File: config.mk
export PLATFORM = ihp-sg13g2
export DESIGN_NAME = decode_seq_stage_flat
export DESIGN_NICKNAME = d
export VERILOG_FILES = /design/src/rtl/decode_seq_stage_if.sv /design/src/rtl/decode_seq_stage.sv /design/src/flat_wrapper.sv
export SDC_FILE = /design/constraint.sdc
export NUM_CORES = 1
export LEC_CHECK = 0
export BUFFER_PORTS_ARGS = -buffer_cell sg13g2_buf_2
export CAP_MARGIN = 0
export CORE_MARGIN = 24
export CORE_UTILIZATION = 50
export CTS_CLUSTER_DIAMETER = 150
export DETAILED_ROUTE_END_ITERATION = 6
export PLACE_DENSITY = 0.76
export SYNTH_ARGS = -nofsm -noshare
export SYNTH_HDL_FRONTEND = slang
export SYNTH_SLANG_ARGS = --single-unit
File: constraint.sdc
create_clock -name clk -period 1.6 [get_ports clk]
set_input_delay 0.48 -clock clk [delete_from_list [all_inputs] [get_ports clk]]
set_output_delay 0.48 -clock clk [all_outputs]
set_load 0.01 [all_outputs]
File: src/rtl/decode_seq_stage_if.sv
// Purpose: fetch-to-decode handshake plus the registered decode result bus.
// Latency: none, this is wiring only.
// Backpressure: in_valid/in_ready from fetch; stall/flush come from downstream control.
// Ports: master = fetch/control side (drives instr, pc_in, stall, flush),
//        slave  = decode stage (drives in_ready and all decoded outputs).
interface decode_seq_stage_if #(
    parameter int PC_W      = 16,
    parameter int IMM_OUT_W = 16
);
    logic                 in_valid;
    logic                 in_ready;
    logic [15:0]          instr;
    logic [PC_W-1:0]      pc_in;
    logic                 stall;
    logic                 flush;
    logic                 out_valid;
    logic [4:0]           opertn;
    logic [2:0]           RA;
    logic [2:0]           RB;
    logic [2:0]           RC;
    logic                 check_c;
    logic                 check_z;
    logic                 do_comp;
    logic                 check_imm;
    logic [IMM_OUT_W-1:0] imm_value;
    logic [PC_W-1:0]      pc_out;
    logic                 uop_last;
    logic                 illegal;

    modport master (
        output in_valid, instr, pc_in, stall, flush,
        input  in_ready, out_valid, opertn, RA, RB, RC, check_c, check_z,
               do_comp, check_imm, imm_value, pc_out, uop_last, illegal
    );

    modport slave (
        input  in_valid, instr, pc_in, stall, flush,
        output in_ready, out_valid, opertn, RA, RB, RC, check_c, check_z,
               do_comp, check_imm, imm_value, pc_out, uop_last, illegal
    );
endinterface

File: src/rtl/decode_seq_stage.sv
// Purpose: decode stage; registers decoded control fields and expands LM/SM into per-register micro-ops.
// Latency: 1 cycle from accept to output; LM/SM micro-ops start 1 cycle after accept, one per cycle.
// Backpressure: in_ready = !stall && IDLE; stall freezes all registers; flush kills output and sequence.
// Ports: clk, rst_n (async active-low), bus (slave side of decode_seq_stage_if).
module decode_seq_stage #(
    parameter int PC_W      = 16,
    parameter int IMM_OUT_W = 16,
    parameter bit SEXT_IMM  = 1'b1
) (
    input  logic                 clk,
    input  logic                 rst_n,
    decode_seq_stage_if.slave    bus
);
    localparam logic [4:0] OP_LM      = 5'd18;
    localparam logic [4:0] OP_SM      = 5'd19;
    localparam logic [4:0] OP_ILLEGAL = 5'h1F;

    typedef enum logic {IDLE, SEQ} state_t;

    typedef struct packed {
        logic [4:0]           opertn;
        logic [2:0]           ra;
        logic [2:0]           rb;
        logic [2:0]           rc;
        logic                 check_c;
        logic                 check_z;
        logic                 do_comp;
        logic                 check_imm;
        logic [IMM_OUT_W-1:0] imm;
        logic                 illegal;
    } dec_t;

    state_t               state;
    logic [7:0]           seq_mask;   // registers still to be emitted
    logic [2:0]           seq_k;      // micro-ops already emitted
    logic [2:0]           seq_base;
    logic                 seq_is_sm;
    logic [PC_W-1:0]      seq_pc;

    dec_t                 dec;
    logic [3:0]           op;
    logic [2:0]           r1, r2, r3, func;
    logic [1:0]           sub;
    logic [IMM_OUT_W-1:0] imm6, imm9;
    logic                 is_multi;
    logic [2:0]           sel;
    logic [7:0]           mask_rest;
    logic                 seq_last;

    assign bus.in_ready = !bus.stall && (state == IDLE);

    assign op   = bus.instr[15:12];
    assign r1   = bus.instr[11:9];
    assign r2   = bus.instr[8:6];
    assign r3   = bus.instr[5:3];
    assign func = bus.instr[2:0];
    assign imm6 = SEXT_IMM ? {{(IMM_OUT_W-6){bus.instr[5]}}, bus.instr[5:0]}
                           : {{(IMM_OUT_W-6){1'b0}}, bus.instr[5:0]};
    assign imm9 = SEXT_IMM ? {{(IMM_OUT_W-9){bus.instr[8]}}, bus.instr[8:0]}
                           : {{(IMM_OUT_W-9){1'b0}}, bus.instr[8:0]};
    assign is_multi = (op == 4'b0110) || (op == 4'b0111);

    // Variant order within a family: unconditional, carry, zero, with-carry.
    always_comb begin
        sub = 2'd0;
        case (func[1:0])
            2'b00: sub = 2'd0;
            2'b10: sub = 2'd1;
            2'b01: sub = 2'd2;
            2'b11: sub = 2'd3;
            default: sub = 2'd0;
        endcase
    end

    always_comb begin
        dec = '0;
        case (op)
            4'b0000: begin  // ADI
                dec.opertn = 5'd0; dec.ra = r1; dec.rc = r2;
                dec.check_imm = 1'b1; dec.imm = imm6;
            end
            4'b0001: begin  // ADD family
                dec.opertn  = 5'd1 + 5'(sub) + (func[2] ? 5'd4 : 5'd0);
                dec.ra = r1; dec.rb = r2; dec.rc = r3;
                dec.do_comp = func[2];
                dec.check_c = (func[1:0] == 2'b10);
                dec.check_z = (func[1:0] == 2'b01);
            end
            4'b0010: begin  // NAND family; no with-carry variant exists
                if (func[1:0] == 2'b11) begin
                    dec.opertn = OP_ILLEGAL; dec.illegal = 1'b1;
                end else begin
                    dec.opertn  = 5'd9 + 5'(sub) + (func[2] ? 5'd3 : 5'd0);
                    dec.ra = r1; dec.rb = r2; dec.rc = r3;
                    dec.do_comp = func[2];
                    dec.check_c = (func[1:0] == 2'b10);
                    dec.check_z = (func[1:0] == 2'b01);
                end
            end
            4'b0011: begin  // LLI
                dec.opertn = 5'd15; dec.rc = r1; dec.check_imm = 1'b1; dec.imm = imm6;
            end
            4'b0100: begin  // LW
                dec.opertn = 5'd16; dec.rc = r1; dec.rb = r2;
                dec.check_imm = 1'b1; dec.imm = imm6;
            end
            4'b0101: begin  // SW
                dec.opertn = 5'd17; dec.ra = r1; dec.rb = r2;
                dec.check_imm = 1'b1; dec.imm = imm6;
            end
            4'b0110: dec.opertn = OP_LM;
            4'b0111: dec.opertn = OP_SM;
            4'b1000, 4'b1001, 4'b1010: begin  // BEQ, BLT, BLE
                dec.opertn = 5'd20 + 5'(op[1:0]);
                dec.ra = r1; dec.rb = r2; dec.imm = imm6;
            end
            4'b1100: begin  // JAL
                dec.opertn = 5'd23; dec.rc = r1; dec.check_imm = 1'b1; dec.imm = imm9;
            end
            4'b1101: begin  // JLR
                dec.opertn = 5'd24; dec.rc = r1; dec.rb = r2; dec.imm = imm6;
            end
            4'b1111: begin  // JRI
                dec.opertn = 5'd25; dec.ra = r1; dec.check_imm = 1'b1; dec.imm = imm9;
            end
            default: begin
                dec.opertn = OP_ILLEGAL; dec.illegal = 1'b1;
            end
        endcase
    end

    // Lowest-numbered register still pending; mask bit (7-i) selects Ri.
    always_comb begin
        sel = 3'd0;
        for (int i = 7; i >= 0; i--) begin
            if (seq_mask[7-i]) sel = 3'(i);
        end
        mask_rest = seq_mask & ~(8'h80 >> sel);
        seq_last  = (mask_rest == 8'h00);
    end

    always_ff @(posedge clk or negedge rst_n) begin
        if (!rst_n) begin
            state         <= IDLE;
            seq_mask      <= '0;
            seq_k         <= '0;
            seq_base      <= '0;
            seq_is_sm     <= 1'b0;
            seq_pc        <= '0;
            bus.out_valid <= 1'b0;
            bus.opertn    <= '0;
            bus.RA        <= '0;
            bus.RB        <= '0;
            bus.RC        <= '0;
            bus.check_c   <= 1'b0;
            bus.check_z   <= 1'b0;
            bus.do_comp   <= 1'b0;
            bus.check_imm <= 1'b0;
            bus.imm_value <= '0;
            bus.pc_out    <= '0;
            bus.uop_last  <= 1'b0;
            bus.illegal   <= 1'b0;
        end else if (bus.flush) begin
            bus.out_valid <= 1'b0;
            state         <= IDLE;
        end else if (!bus.stall) begin
            case (state)
                IDLE: begin
                    if (bus.in_valid && is_multi) begin
                        // LM/SM only latches the sequence; micro-ops come from SEQ.
                        bus.out_valid <= 1'b0;
                        seq_mask      <= bus.instr[7:0];
                        seq_k         <= 3'd0;
                        seq_base      <= r1;
                        seq_is_sm     <= op[0];
                        seq_pc        <= bus.pc_in;
                        if (bus.instr[7:0] != 8'h00) state <= SEQ;
                    end else if (bus.in_valid) begin
                        bus.out_valid <= 1'b1;
                        bus.opertn    <= dec.opertn;
                        bus.RA        <= dec.ra;
                        bus.RB        <= dec.rb;
                        bus.RC        <= dec.rc;
                        bus.check_c   <= dec.check_c;
                        bus.check_z   <= dec.check_z;
                        bus.do_comp   <= dec.do_comp;
                        bus.check_imm <= dec.check_imm;
                        bus.imm_value <= dec.imm;
                        bus.pc_out    <= bus.pc_in;
                        bus.uop_last  <= 1'b1;
                        bus.illegal   <= dec.illegal;
                    end else begin
                        bus.out_valid <= 1'b0;
                    end
                end
                SEQ: begin
                    bus.out_valid <= 1'b1;
                    bus.opertn    <= seq_is_sm ? OP_SM : OP_LM;
                    bus.RA        <= seq_base;
                    bus.RB        <= 3'd0;
                    bus.RC        <= sel;
                    bus.check_c   <= 1'b0;
                    bus.check_z   <= 1'b0;
                    bus.do_comp   <= 1'b0;
                    bus.check_imm <= 1'b1;
                    bus.imm_value <= {{(IMM_OUT_W-3){1'b0}}, seq_k};
                    bus.pc_out    <= seq_pc;
                    bus.uop_last  <= seq_last;
                    bus.illegal   <= 1'b0;
                    seq_mask      <= mask_rest;
                    seq_k         <= seq_k + 3'd1;
                    if (seq_last) state <= IDLE;
                end
                default: state <= IDLE;
            endcase
        end
    end
endmodule

File: src/flat_wrapper.sv
// flat-port wrapper written by rule: the top's interface ports become plain ports
module decode_seq_stage_flat 
#(
    parameter int PC_W      = 16,
    parameter int IMM_OUT_W = 16,
    parameter bit SEXT_IMM  = 1'b1
)
  (clk, rst_n, bus_in_valid, bus_instr, bus_pc_in, bus_stall, bus_flush, bus_in_ready, bus_out_valid, bus_opertn, bus_RA, bus_RB, bus_RC, bus_check_c, bus_check_z, bus_do_comp, bus_check_imm, bus_imm_value, bus_pc_out, bus_uop_last, bus_illegal);
  decode_seq_stage_if #(.PC_W(PC_W), .IMM_OUT_W(IMM_OUT_W)) bus_i ();
  input  logic clk;
  input  logic rst_n;
  input wire logic [$bits(bus_i.in_valid)-1:0] bus_in_valid;
  input wire logic [$bits(bus_i.instr)-1:0] bus_instr;
  input wire logic [$bits(bus_i.pc_in)-1:0] bus_pc_in;
  input wire logic [$bits(bus_i.stall)-1:0] bus_stall;
  input wire logic [$bits(bus_i.flush)-1:0] bus_flush;
  output wire logic [$bits(bus_i.in_ready)-1:0] bus_in_ready;
  output wire logic [$bits(bus_i.out_valid)-1:0] bus_out_valid;
  output wire logic [$bits(bus_i.opertn)-1:0] bus_opertn;
  output wire logic [$bits(bus_i.RA)-1:0] bus_RA;
  output wire logic [$bits(bus_i.RB)-1:0] bus_RB;
  output wire logic [$bits(bus_i.RC)-1:0] bus_RC;
  output wire logic [$bits(bus_i.check_c)-1:0] bus_check_c;
  output wire logic [$bits(bus_i.check_z)-1:0] bus_check_z;
  output wire logic [$bits(bus_i.do_comp)-1:0] bus_do_comp;
  output wire logic [$bits(bus_i.check_imm)-1:0] bus_check_imm;
  output wire logic [$bits(bus_i.imm_value)-1:0] bus_imm_value;
  output wire logic [$bits(bus_i.pc_out)-1:0] bus_pc_out;
  output wire logic [$bits(bus_i.uop_last)-1:0] bus_uop_last;
  output wire logic [$bits(bus_i.illegal)-1:0] bus_illegal;
  assign bus_i.in_valid = bus_in_valid;
  assign bus_i.instr = bus_instr;
  assign bus_i.pc_in = bus_pc_in;
  assign bus_i.stall = bus_stall;
  assign bus_i.flush = bus_flush;
  assign bus_in_ready = bus_i.in_ready;
  assign bus_out_valid = bus_i.out_valid;
  assign bus_opertn = bus_i.opertn;
  assign bus_RA = bus_i.RA;
  assign bus_RB = bus_i.RB;
  assign bus_RC = bus_i.RC;
  assign bus_check_c = bus_i.check_c;
  assign bus_check_z = bus_i.check_z;
  assign bus_do_comp = bus_i.do_comp;
  assign bus_check_imm = bus_i.check_imm;
  assign bus_imm_value = bus_i.imm_value;
  assign bus_pc_out = bus_i.pc_out;
  assign bus_uop_last = bus_i.uop_last;
  assign bus_illegal = bus_i.illegal;
  decode_seq_stage #(.PC_W(PC_W), .IMM_OUT_W(IMM_OUT_W), .SEXT_IMM(SEXT_IMM)) u_core (.clk(clk), .rst_n(rst_n), .bus(bus_i));
endmodule
* Yosys cells after proc, flatten, opt, wreduce, memory -nomap -nowiden *
Index checks and enable logic that the tools add are counted.

storage, ports and cells
  register bits = 85
  bits of input ports = 37

cells by class
  $add $sub $neg = 6
  eq/ne operators = 20
  shifts and indexed selects = 1
  mux-type cells = 74
  bitwise logic cells = 5
  reductions and logical operators = 19

operator list
  kind                  number
  $pmux W16 S2          3
  $mux W16              4
  $pmux W5 S12          1
  $mux W3               16
  $pmux W3 S2           7
  $eq A4 B4 Y1 const B  6
  $mux W1               24
  $pmux W1 S2           9
  $eq A4 B3 Y1 const B  4
  $pmux W8 S2           1
  $mux W5               3
  $reduce_or A7 Y1      2
  $reduce_or A13 Y1     1
  $mux W12              1
  $pmux W3 S4           1
  $add A5 B5 Y5         2
  $pmux W5 S2           1
  $and A8 B8 Y8         1
  $eq A4 B2 Y1 const B  2
  $logic_not A8 Y1      1
  $mux W8               1
  $not A8 Y8            1
  $pmux W2 S4           1
  $reduce_and A4 Y1     2
  other kinds (24)      30

* Depth between registers and ports, before layout *
Gate-level depths: netlist of the first run.

  depth after elaboration = 16
  depth in mapped cells = 8

* Worst setup path after synthesis of the first run *
No wires, ideal clock.

  path type = input to register
  start = input port bus_instr[15]
  end = register u_core.seq_base[0]
  setup time = 0.122 ns
  arrival = 1.279 ns
  required time = 1.478 ns
  slack = 0.199 ns
  stages on the path = 7
  cells stage by stage = buf_8 nand3b_1 o21ai_1 and3_1 buf_2 buf_8 mux2_1

between the ends
  word-level cells in the longest chain between the ends = 4
  elaborated cells between the ends (all ways) = 5
  those cells by class = 2 x eq/ne; 3 x reduce/logical

RTL lines
  item                           RTL line                 text
  start, declared                flat_wrapper.sv:13       input wire logic [$bits(bus_i.instr)-1:0] bus_instr;
  $eq A4 B3 Y1                   decode_seq_stage.sv:61   assign is_multi = (op == 4'b0110) || (op == 4'b0111);
  $logic_or A1 B1 Y1 *           decode_seq_stage.sv:61
  $logic_and A1 B1 Y1 *          decode_seq_stage.sv:169  if (bus.in_valid && is_multi) begin
  $reduce_and A4 Y1 (no line) *  -
  end signal, assigned           decode_seq_stage.sv:174  seq_base <= r1;
  end, declared                  decode_seq_stage.sv:36   logic [2:0] seq_base;

Mark *: on every way between the ends. The rest lies on a longest branch, timed or not.
A chain may end at the register's enable or synchronous reset.

* Final worst setup path of the first run *
  start = input port bus_stall
  end = register u_core.bus.imm_value[5] (netlist name)

between the ends
  word-level cells in the longest chain between the ends = 2

RTL lines
  item                         RTL line            text
  start, declared              flat_wrapper.sv:15  input wire logic [$bits(bus_i.stall)-1:0] bus_stall;
  $not A1 Y1 (no line)         -
  $reduce_and A4 Y1 (no line)  -

Every way passes these cells.

==> results of run 1 <==
-- power by group --
group,switching (mW),internal (mW)
logic,0.522,0.472
registers,0.209,3.27
clock network,0.497,0.756
total,1.23,4.50
-- flip-flops by register name, indices dropped and copies added (netlist names) --
signal and cells:
u_core.bus.RA 3, u_core.seq_is_sm 1, u_core.bus.check_c 1, u_core.seq_base 3, u_core.bus.check_z 1, u_core.bus.RC 3
u_core.seq_k 3, u_core.bus.opertn 5, u_core.bus.illegal 1, u_core.bus.do_comp 1, u_core.bus.pc_out 16, u_core.seq_pc 16
u_core.bus.RB 3, u_core.bus.out_valid 1, u_core.bus.imm_value 9, u_core.state 1, u_core.seq_mask 8, u_core.bus.uop_last 1
u_core.bus.check_imm 1
-- critical path, cell delays in order --
cell and delay [ps]:
buf_2 80, nor2_2 130, buf_1 160, and4_1 270
nand2_1 110, a21oi_1 140, a21o_1 100
-- cell type report --
class | instances | area, µm²
multi-input cells | 315 | 3143
fillers | 748 | 5420
repair buffers | 167 | 1511
clock buffers | 17 | 391.9
flip-flops and latches | 78 | 3821
clock inverters | 2 | 10.89
inverters | 29 | 157.9
-- synthesized netlist by cell type (all sizes together) --
cell type,count
a21o,11
and2,23
nor2,18
and4,1
or3,2
nand2b,12
buf,44
nor4,7
o21ai,62
nor2b,10
or4,1
nor3,4
inv,29
a22oi,16
mux2,23
and3,1
nand4,3
a21oi,41
nand3,16
nand2,52
nand3b,2
dfrbpq,78
or2,3
a221oi,7
-- worst min path at each step --
| stage | end | slack, ps | cells past startpoint | startpoint |
|---|---|---|---|---|
| 2_1_floorplan | u_core.seq_k[2]$_DFFE_PN0P_ | 290 | 2 | u_core.seq_k[2]$_DFFE_PN0P_ |
| 3_3_place_gp | u_core.bus.pc_out[15]$_DFFE_PN0P_ | 270 | 2 | u_core.bus.pc_out[15]$_DFFE_PN0P_ |
| 3_5_place_dp | u_core.bus.pc_out[0]$_DFFE_PN0P_ | 270 | 2 | u_core.bus.pc_out[0]$_DFFE_PN0P_ |
| 4_1_cts | u_core.bus.pc_out[0]$_DFFE_PN0P_ | 280 | 2 | u_core.bus.pc_out[0]$_DFFE_PN0P_ |
| 5_1_grt | u_core.bus.pc_out[2]$_DFFE_PN0P_ | 300 | 2 | u_core.bus.pc_out[2]$_DFFE_PN0P_ |
| 6_report | u_core.bus.pc_out[11]$_DFFE_PN0P_ | 280 | 2 | u_core.bus.pc_out[11]$_DFFE_PN0P_ |
-- metal layers --
| metal | routed length, µm | up-vias | GRT usage |
|---|---|---|---|
| Metal1 | - | 1948 | - |
| Metal2 | 8998 | 1749 | 0.1933 |
| Metal3 | 7470 | 118 | 0.1263 |
| Metal4 | 564 | 2 | 0.001233 |
| Metal5 | 9 | - | 0 |
-- metrics by stage --
step | instances | hold slack, ps | power (mW) | worst slack, ps
final | 608 | 282.6 | 5.726 | 342.7
after global routing | 608 | 295.8 | 5.968 | 232.3
after CTS | 608 | 283.7 | 5.751 | 332.6
after detailed placement | 589 | 275.0 | 4.496 | 5.687
after global placement | 589 | 270.6 | 4.450 | 48.58
after floorplan | 466 | 285.4 | 4.049 | 199.4
-- kinds of logic (layout without fill, tap and decap cells) --
family,after synthesis,after routing
buf+inv,73,215
flops,78,78
mux,23,23
simple gates,155,155
compound gates,137,137
==> flow_summary_export.csv, run 1 <==
group,metric,value,unit
sta,finalHoldViolCount,0,
layout,layout-drive-gt1-share,0.2171,
global_route,grt_pass1_vias,3890,
logic_synthesis,syn_nets,503,
sta,tns,0,ps
clock_network,cts_tree,"built",
layout,final_cell_mix,"buf_2, dfrbpq_1, o21ai_1",
outcome,violations,"max-fanout violations",
critical_path,path_class,"primary input to flip-flop",
die,io_pins,91,
power_and_ir_drop,leakagePower,396.2,nW
sta,relSlewSlack,0.8933,
global_route,globalRouteTotalUtil,0.07835,
logic_synthesis,synth_comb_area_leader,"simple AND/OR/NAND/NOR gates",
clock_network,clock-root-buffer,"buf_4",
logic_synthesis,ys_warn_count,1,
layout,final_nets,645,
placed_design,io_buffers,90,
die,dieArea,29380,µm²
clock_network,post_cts.repair.setup_buffers,0,
power_and_ir_drop,peakVddDrop,0.02215,V
placed_design,dpl.hpwl,13860,µm
logic_synthesis,synth-seq-cells,78,
critical_path,worstPathRequired,1810,ps
critical_path,cp.arrival,1470,ps
route,wl_per_cell,28.03,µm
logic_synthesis,ys_types,31,
global_route,grt_max_degree,17,
clock_network,clk_path_buf_depth,2,
power_and_ir_drop,power.density,633.7,nW/µm²
sta,period_needed,1257,ps
die,start_util,0.5267,
sta,max_slew.worst_pin.slew,267.4,ps
route,via_per_inst,6.278,
logic_synthesis,synthXorXnorAreaFrac,0,
global_route,overflow,0,
global_route,grt_pass1_wl,25960,µm
clock_network,numCtsBuffers,17,
sta,finClkSkew,5.638,ps
critical_path,cp_max_fo,6,
critical_path,timing.rr.end,"u_core.seq_pc[0]$_DFFE_PN0P_",
clock_network,clock-sinks,78,
placed_design,gp_congestion,0.5343,
logic_synthesis,syn_area_per_cell,16.34,µm²
outcome,status,"finished, violations left",
die,fp.dieH,171.4,µm
clock_network,htreeDepth,4,
clock_network,clock_latency,330,ps
route,vias,3817,
logic_synthesis,synth-compound-area-share,0.1780,
logic_synthesis,synth.cell_area,7613,µm²
critical_path,r2r_cells,5,
worst_hold_path,hold_class,"flip-flop to flip-flop",
clock_network,clk_pin_slew,30,ps
die,fp-row-count,31,
sta,max_freq,0.7954,GHz
route,antenna_left,0,
critical_path,startpoint_type,"primary input",
sta,slew_viol_final,0,
die,die_w,171.4,µm
clock_network,hold_buffers,0,
sta,period_share,0.7858,
critical_path,r2r_slack,340,ps
logic_synthesis,ys_seq_area_frac,0.5019,
critical_path,crit_path_start,"bus_stall",
sta,drv_fanout,1,
logic_synthesis,synth_top_area_cell,"dfrbpq_1",
layout,utilization,0.6251,
critical_path,r2r-start,"u_core.state$_DFFE_PN0P_",
global_route,antenna_found_initial,0,
route,drt_iter0_markers,308,
layout,num_antenna_cells,0,
die,core_area,14460,µm²
sta,rsz0062_at_grt,"false",
logic_synthesis,synthTopCellsByArea,"dfrbpq_1, o21ai_1, mux2_1",
layout,fin_area,9036,µm²
placed_design,place_area,8633,µm²
logic_synthesis,synth_top_area_share,0.5019,
run,max-cap-violations,0,
layout,syn_to_final_growth,18.68,%
logic_synthesis,syn_inst,466,
logic_synthesis,synthSimpleGateAreaFrac,0.1799,
logic_synthesis,synth.area.mux_share,0.05482,
route,finalWirelength,17040,µm
layout,layout_commonest_cell,"buf_2",
sta,setup_viol,0,
critical_path,setup.worst_path.end,"u_core.bus.imm_value[5]$_DFFE_PN0P_",
die,tap_cells,0,
clock_network,cts_resized,0,
route,drc,0,
route,firstDrtPassIters,4,
critical_path,endpoint_kind,"flip-flop",
Power figures use the tool's default switching activity.
==> run 2: changes to the inputs <==
Settings changed: PLACE_DENSITY 0.76 to 0.79.
Clock period 1.6 ns to 1.14 ns, I/O delays scaled along.
==> flow_summary_export.csv, run 2 (same netlist as run 1, synthesis figures left out) <==
group,metric,value,unit
sta,finClkSkew,5.978,ps
die,dieArea,29380,µm²
global_route,grtUsagemetal4,0.004624,
route,drt_iter0_markers,311,
global_route,busiest_layer,"Metal2",
critical_path,r2r_slack,70,ps
worst_hold_path,hp-start,"bus_instr[4]",
clock_network,htreeDepth,4,
clock_network,numCtsBuffers,17,
clock_network,clk_path_buf_depth,2,
critical_path,worstPathCellList,"buf_2 -> buf_1 -> nor2b_1 -> o21ai_1 -> a21oi_1 -> buf_2 -> a21oi_1 -> a22oi_1",
sta,slew_viol_final,0,
sta,period_needed,1079,ps
power_and_ir_drop,leakagePower,368.6,nW
clock_network,clock-sinks,78,
critical_path,path_buf_inv,3,
global_route,grt_pass1_wl,27540,µm
die,fp-row-count,31,
layout,fin_area,9645,µm²
layout,syn_to_final_growth,26.69,%
worst_hold_path,whs_endpoint,"u_core.seq_mask[4]$_DFFE_PN0P_",
die,fp.dieH,171.4,µm
global_route,metal2_usage,0.2084,
route,via_per_inst,6.205,
critical_path,timing.rr.end,"u_core.bus.RA[1]$_DFFE_PN0P_",
sta,relSlewSlack,0.9088,
global_route,grt_pass1_vias,4129,
layout,final_nets,691,
sta,period_share,0.9464,
layout,utilization,0.6673,
critical_path,path_class,"primary input to flip-flop",
route,vias,4058,
sta,setup_viol,0,
placed_design,dpl.hpwl,14090,µm
die,io_pins,91,
critical_path,r2r_cells,9,
run,max-cap-violations,0,
global_route,overflow,0,
route,firstDrtPassIters,4,
critical_path,cp.arrival,1260,ps
power_and_ir_drop,power.density,851.7,nW/µm²
global_route,grt_max_degree,17,
sta,finalHoldViolCount,0,
global_route,antenna_found_initial,0,
critical_path,cp_max_fo,7,
sta,tns,0,ps
die,core_area,14460,µm²
layout,num_antenna_cells,0,
global_route,grtUsagemetal3,0.1275,
route,antenna_left,0,
clock_network,cts_tree,"built",
sta,drv_fanout,1,
route,finalWirelength,17920,µm
clock_network,clk_pin_slew,30,ps
clock_network,hold_buffers,0,
critical_path,critPathSlowestCell,"buf_1",
critical_path,endpoint_kind,"flip-flop",
critical_path,startpoint_type,"primary input",
critical_path,r2r-start,"u_core.state$_DFFE_PN0P_",
layout,final_cell_mix,"buf_2, dfrbpq_1, buf_1",
die,tap_cells,0,
outcome,status,"finished, violations left",
layout,top_regs,"u_core.bus.pc_out (16), u_core.seq_pc (16), u_core.bus.imm_value (9)",
route,wl_per_cell,27.39,µm
die,start_util,0.5267,
worst_hold_path,holdPathStages,3,
clock_network,clock_latency,330,ps
global_route,globalRouteTotalUtil,0.08275,
outcome,violations,"max-fanout violations",
sta,rsz0062_at_grt,"false",
clock_network,clock-root-buffer,"buf_4",
placed_design,place_area,9130,µm²
sta,max_freq,0.9269,GHz
die,die_w,171.4,µm
power_and_ir_drop,peakVddDrop,0.01526,V
route,drc,0,
layout,layout_commonest_cell,"buf_2",
critical_path,worstPathRequired,1320,ps
layout,layout-drive-gt1-share,0.2691,
worst_hold_path,hold_class,"primary input to flip-flop",
critical_path,path_delay_family,"compound AO/OA/AOI/OAI gates",
layout,nFillCells,713,
placed_design,gp_congestion,0.5461,
placed_design,io_buffers,90,
critical_path,max_stage_delay,170,ps
sta,max_slew.worst_pin.slew,228.7,ps
## run 2: area by class of cell
class,instances,area (µm²),share of cell area
inverters,29,159.7,0.01655
repair buffers,213,2068,0.2144
clock inverters,2,10.89,0.001129
flip-flops and latches,78,3823,0.3964
clock buffers,17,391.9,0.04063
multi-input cells,315,3192,0.3309
## run 2: repair_timing
| action | 4_1_cts | 5_1_grt |
|---|---|---|
| endpoints found under the hold margin | 0 | 0 |
| resized for setup | 8 | 16 |
| pin swaps | 1 | 2 |
| endpoints found under the setup margin | 1 | 55 |
| setup buffers | 3 | 4 |
## run 2: worst max-delay path by stage
stage,slack [ps],end,from,depth (start not counted)
after floorplan,-100,u_core.seq_base[0]$_DFFE_PN0P_,bus_instr[15],7
after global placement,-200,u_core.bus.RC[2]$_DFFE_PN0P_,bus_instr[14],8
after detailed placement,-230,u_core.seq_mask[0]$_DFFE_PN0P_,bus_instr[15],8
after CTS,-7,bus_in_ready,u_core.state$_DFFE_PN0P_,4
after global routing,1,bus_imm_value[9],u_core.bus.imm_value[14]$_DFFE_PN0P_,2
final,60,u_core.bus.RC[2]$_DFFE_PN0P_,bus_instr[14],8
## run 2: power by group
group          total [mW]  internal [mW]  switching (mW)
sequential           4.90           4.59           0.306
clock                1.79           1.06           0.726
combinational        1.53          0.745           0.788
## run 2: metal layers
metal	vias up	routed length, µm	share of wire
Metal1	2034	-	-
Metal2	1878	9402	0.52
Metal3	144	7657	0.43
Metal4	2	850	0.047
Metal5	-	4	0.00022
## run 2: worst min-delay path: cells and delay by family
| kind | cells | cell delay [ps] |
|---|---|---|
| buf+inv | 1 | 80 |
| simple gates | 2 | 80 |
## run 2: per-stage QoR
step / worst slack [ps] / hold slack (ps) / total power [mW] / std cells
floorplan: -97.55 / 285.1 / 5.710 / 466
global placement: -196.1 / 270.4 / 6.309 / 629
detailed placement: -230.4 / 275.9 / 6.390 / 629
CTS: -6.639 / 199.3 / 8.197 / 651
global route: 1.228 / 194.5 / 8.566 / 654
finish: 61.10 / 217.5 / 8.215 / 654
==> run 3: changes to the inputs <==
Settings changed: SETUP_SLACK_MARGIN set to 0.2.
==> flow_summary_export.csv, run 3 (same netlist as run 1, synthesis figures left out) <==
group,metric,value,unit
layout,layout-drive-gt1-share,0.3701,
layout,nFillCells,462,
sta,setup_viol,0,
power_and_ir_drop,netSwitchingPower,2.278,mW
clock_network,clk_pin_slew,40,ps
die,fp.dieH,171.4,µm
worst_hold_path,hold_class,"primary input to flip-flop",
layout,fin_area,11660,µm²
global_route,grt_pass1_wl,29920,µm
sta,max_freq,0.8954,GHz
critical_path,endpoint_kind,"flip-flop",
outcome,violations,"max-fanout violations",
clock_network,cts_tree,"built",
layout,syn_to_final_growth,53.12,%
layout,final_nets,780,
die,fp-row-count,31,
sta,max_slew.worst_pin.slew,271.9,ps
clock_network,hold_buffers,0,
clock_network,clock-sinks,78,
outcome,status,"finished, violations left",
layout,final_cell_mix,"buf_1, buf_8, buf_2",
layout,num_antenna_cells,0,
layout,utilization,0.8065,
power_and_ir_drop,leakagePower,317.6,nW
critical_path,startpoint_type,"primary input",
die,die_w,171.4,µm
die,start_util,0.5267,
run,max-cap-violations,0,
die,core_area,14460,µm²
placed_design,gp_congestion,0.5313,
clock_network,htreeDepth,4,
critical_path,worstPathRequired,1340,ps
layout,top_regs,"u_core.bus.pc_out (16), u_core.seq_pc (16), u_core.bus.imm_value (9)",
sta,tns,0,ps
placed_design,io_buffers,90,
route,drt_iter0_markers,680,
clock_network,numCtsBuffers,17,
critical_path,cp.arrival,1320,ps
sta,period_needed,1117,ps
route,wl_per_cell,34.83,µm
power_and_ir_drop,p_comb_frac,0.255,
sta,relSlewSlack,0.8916,
global_route,globalRouteTotalUtil,0.09050,
route,finalWirelength,25880,µm
sta,finClkSkew,7.838,ps
critical_path,cp_max_fo,8,
clock_network,clock-root-buffer,"buf_4",
power_and_ir_drop,pwr-share-seq,0.543,
route,vias,5141,
power_and_ir_drop,switching_share,0.2466,
global_route,grt_pass1_vias,4378,
die,dieArea,29380,µm²
placed_design,dpl.hpwl,14020,µm
power_and_ir_drop,clockPowerShare,0.201,
critical_path,path_class,"primary input to flip-flop",
route,via_per_inst,6.919,
layout,layout_commonest_cell,"buf_1",
global_route,antenna_found_initial,0,
placed_design,place_area,9219,µm²
clock_network,clock_latency,330,ps
power_and_ir_drop,internal-power,6.960,mW
sta,period_share,0.9796,
power_and_ir_drop,peakVddDrop,0.01435,V
sta,finalHoldViolCount,0,
die,tap_cells,0,
global_route,grt_max_degree,17,
critical_path,r2r_slack,30,ps
clock_network,clk_path_buf_depth,2,
sta,holdWs,208.0,ps
route,drc,0,
global_route,overflow,0,
sta,drv_fanout,1,
sta,rsz0062_at_grt,"true",
route,antenna_left,0,
die,io_pins,91,
route,firstDrtPassIters,5,
sta,slew_viol_final,0,
power_and_ir_drop,power.density,792.5,nW/µm²
[run 3: layout make-up]
class / count / area, µm² / area share
clock buffers: 17 / 391.9 / 0.03362
repair buffers: 302 / 3859 / 0.3311
flip-flops and latches: 78 / 3874 / 0.3323
clock inverters: 2 / 10.89 / 0.0009339
multi-input cells: 315 / 3358 / 0.2881
inverters: 29 / 163.3 / 0.01401
[run 3: worst paths after layout]
path,startpoint,end,cells after the start
max in group asynchronous,rst_n,u_core.seq_pc[13]$_DFFE_PN0P_,3
min in group asynchronous,rst_n,u_core.state$_DFFE_PN0P_,2
hold reg to reg,u_core.bus.RB[0]$_DFFE_PN0P_,u_core.bus.RB[0]$_DFFE_PN0P_,2
setup reg to reg,u_core.state$_DFFE_PN0P_,u_core.bus.check_z$_DFFE_PN0P_,7
setup / recovery,bus_instr[15],u_core.seq_mask[6]$_DFFE_PN0P_,9
hold / removal,bus_pc_in[3],u_core.seq_pc[3]$_DFFE_PN0P_,2
[run 3: what timing repair did]
item                       CTS  global route
gates resized for setup     88            95
hold endpoints to repair     0             0
pin swaps                   19            49
gates cloned                 0             0
setup endpoints to repair  126           131
setup buffers               59            26
[run 3: worst max-delay path: stages]
cell and delay [ps]:
buf_16 60, nand3b_1 130, o21ai_1 180, buf_1 110
buf_1 80, nand2_2 90, buf_8 110, o21ai_1 120
nand2_1 100
[run 3: routing by layer]
metal	track usage	routed length, µm
Metal2	0.2420	12410
Metal3	0.1299	9646
Metal4	0.003237	3774
Metal5	0	39
[run 3: metrics by stage]
stage / power (mW) / instances / worst slack (ps)
after floorplan: 5.760 / 466 / -97.53
after global placement: 6.331 / 637 / -194.4
after detailed placement: 6.403 / 639 / -422.8
after CTS: 8.604 / 717 / 45.55
after global routing: 9.540 / 743 / -32.67
final: 9.239 / 743 / 23.24
[run 3: power groups by stage]
stage	Clock, mW	Sequential (mW)	Combinational, mW
after floorplan	0	4.88	0.877
after global placement	0	4.91	1.42
after CTS	1.79	4.92	1.89
after detailed placement	0	4.94	1.46
final	1.86	5.02	2.36
after global routing	1.96	5.06	2.51
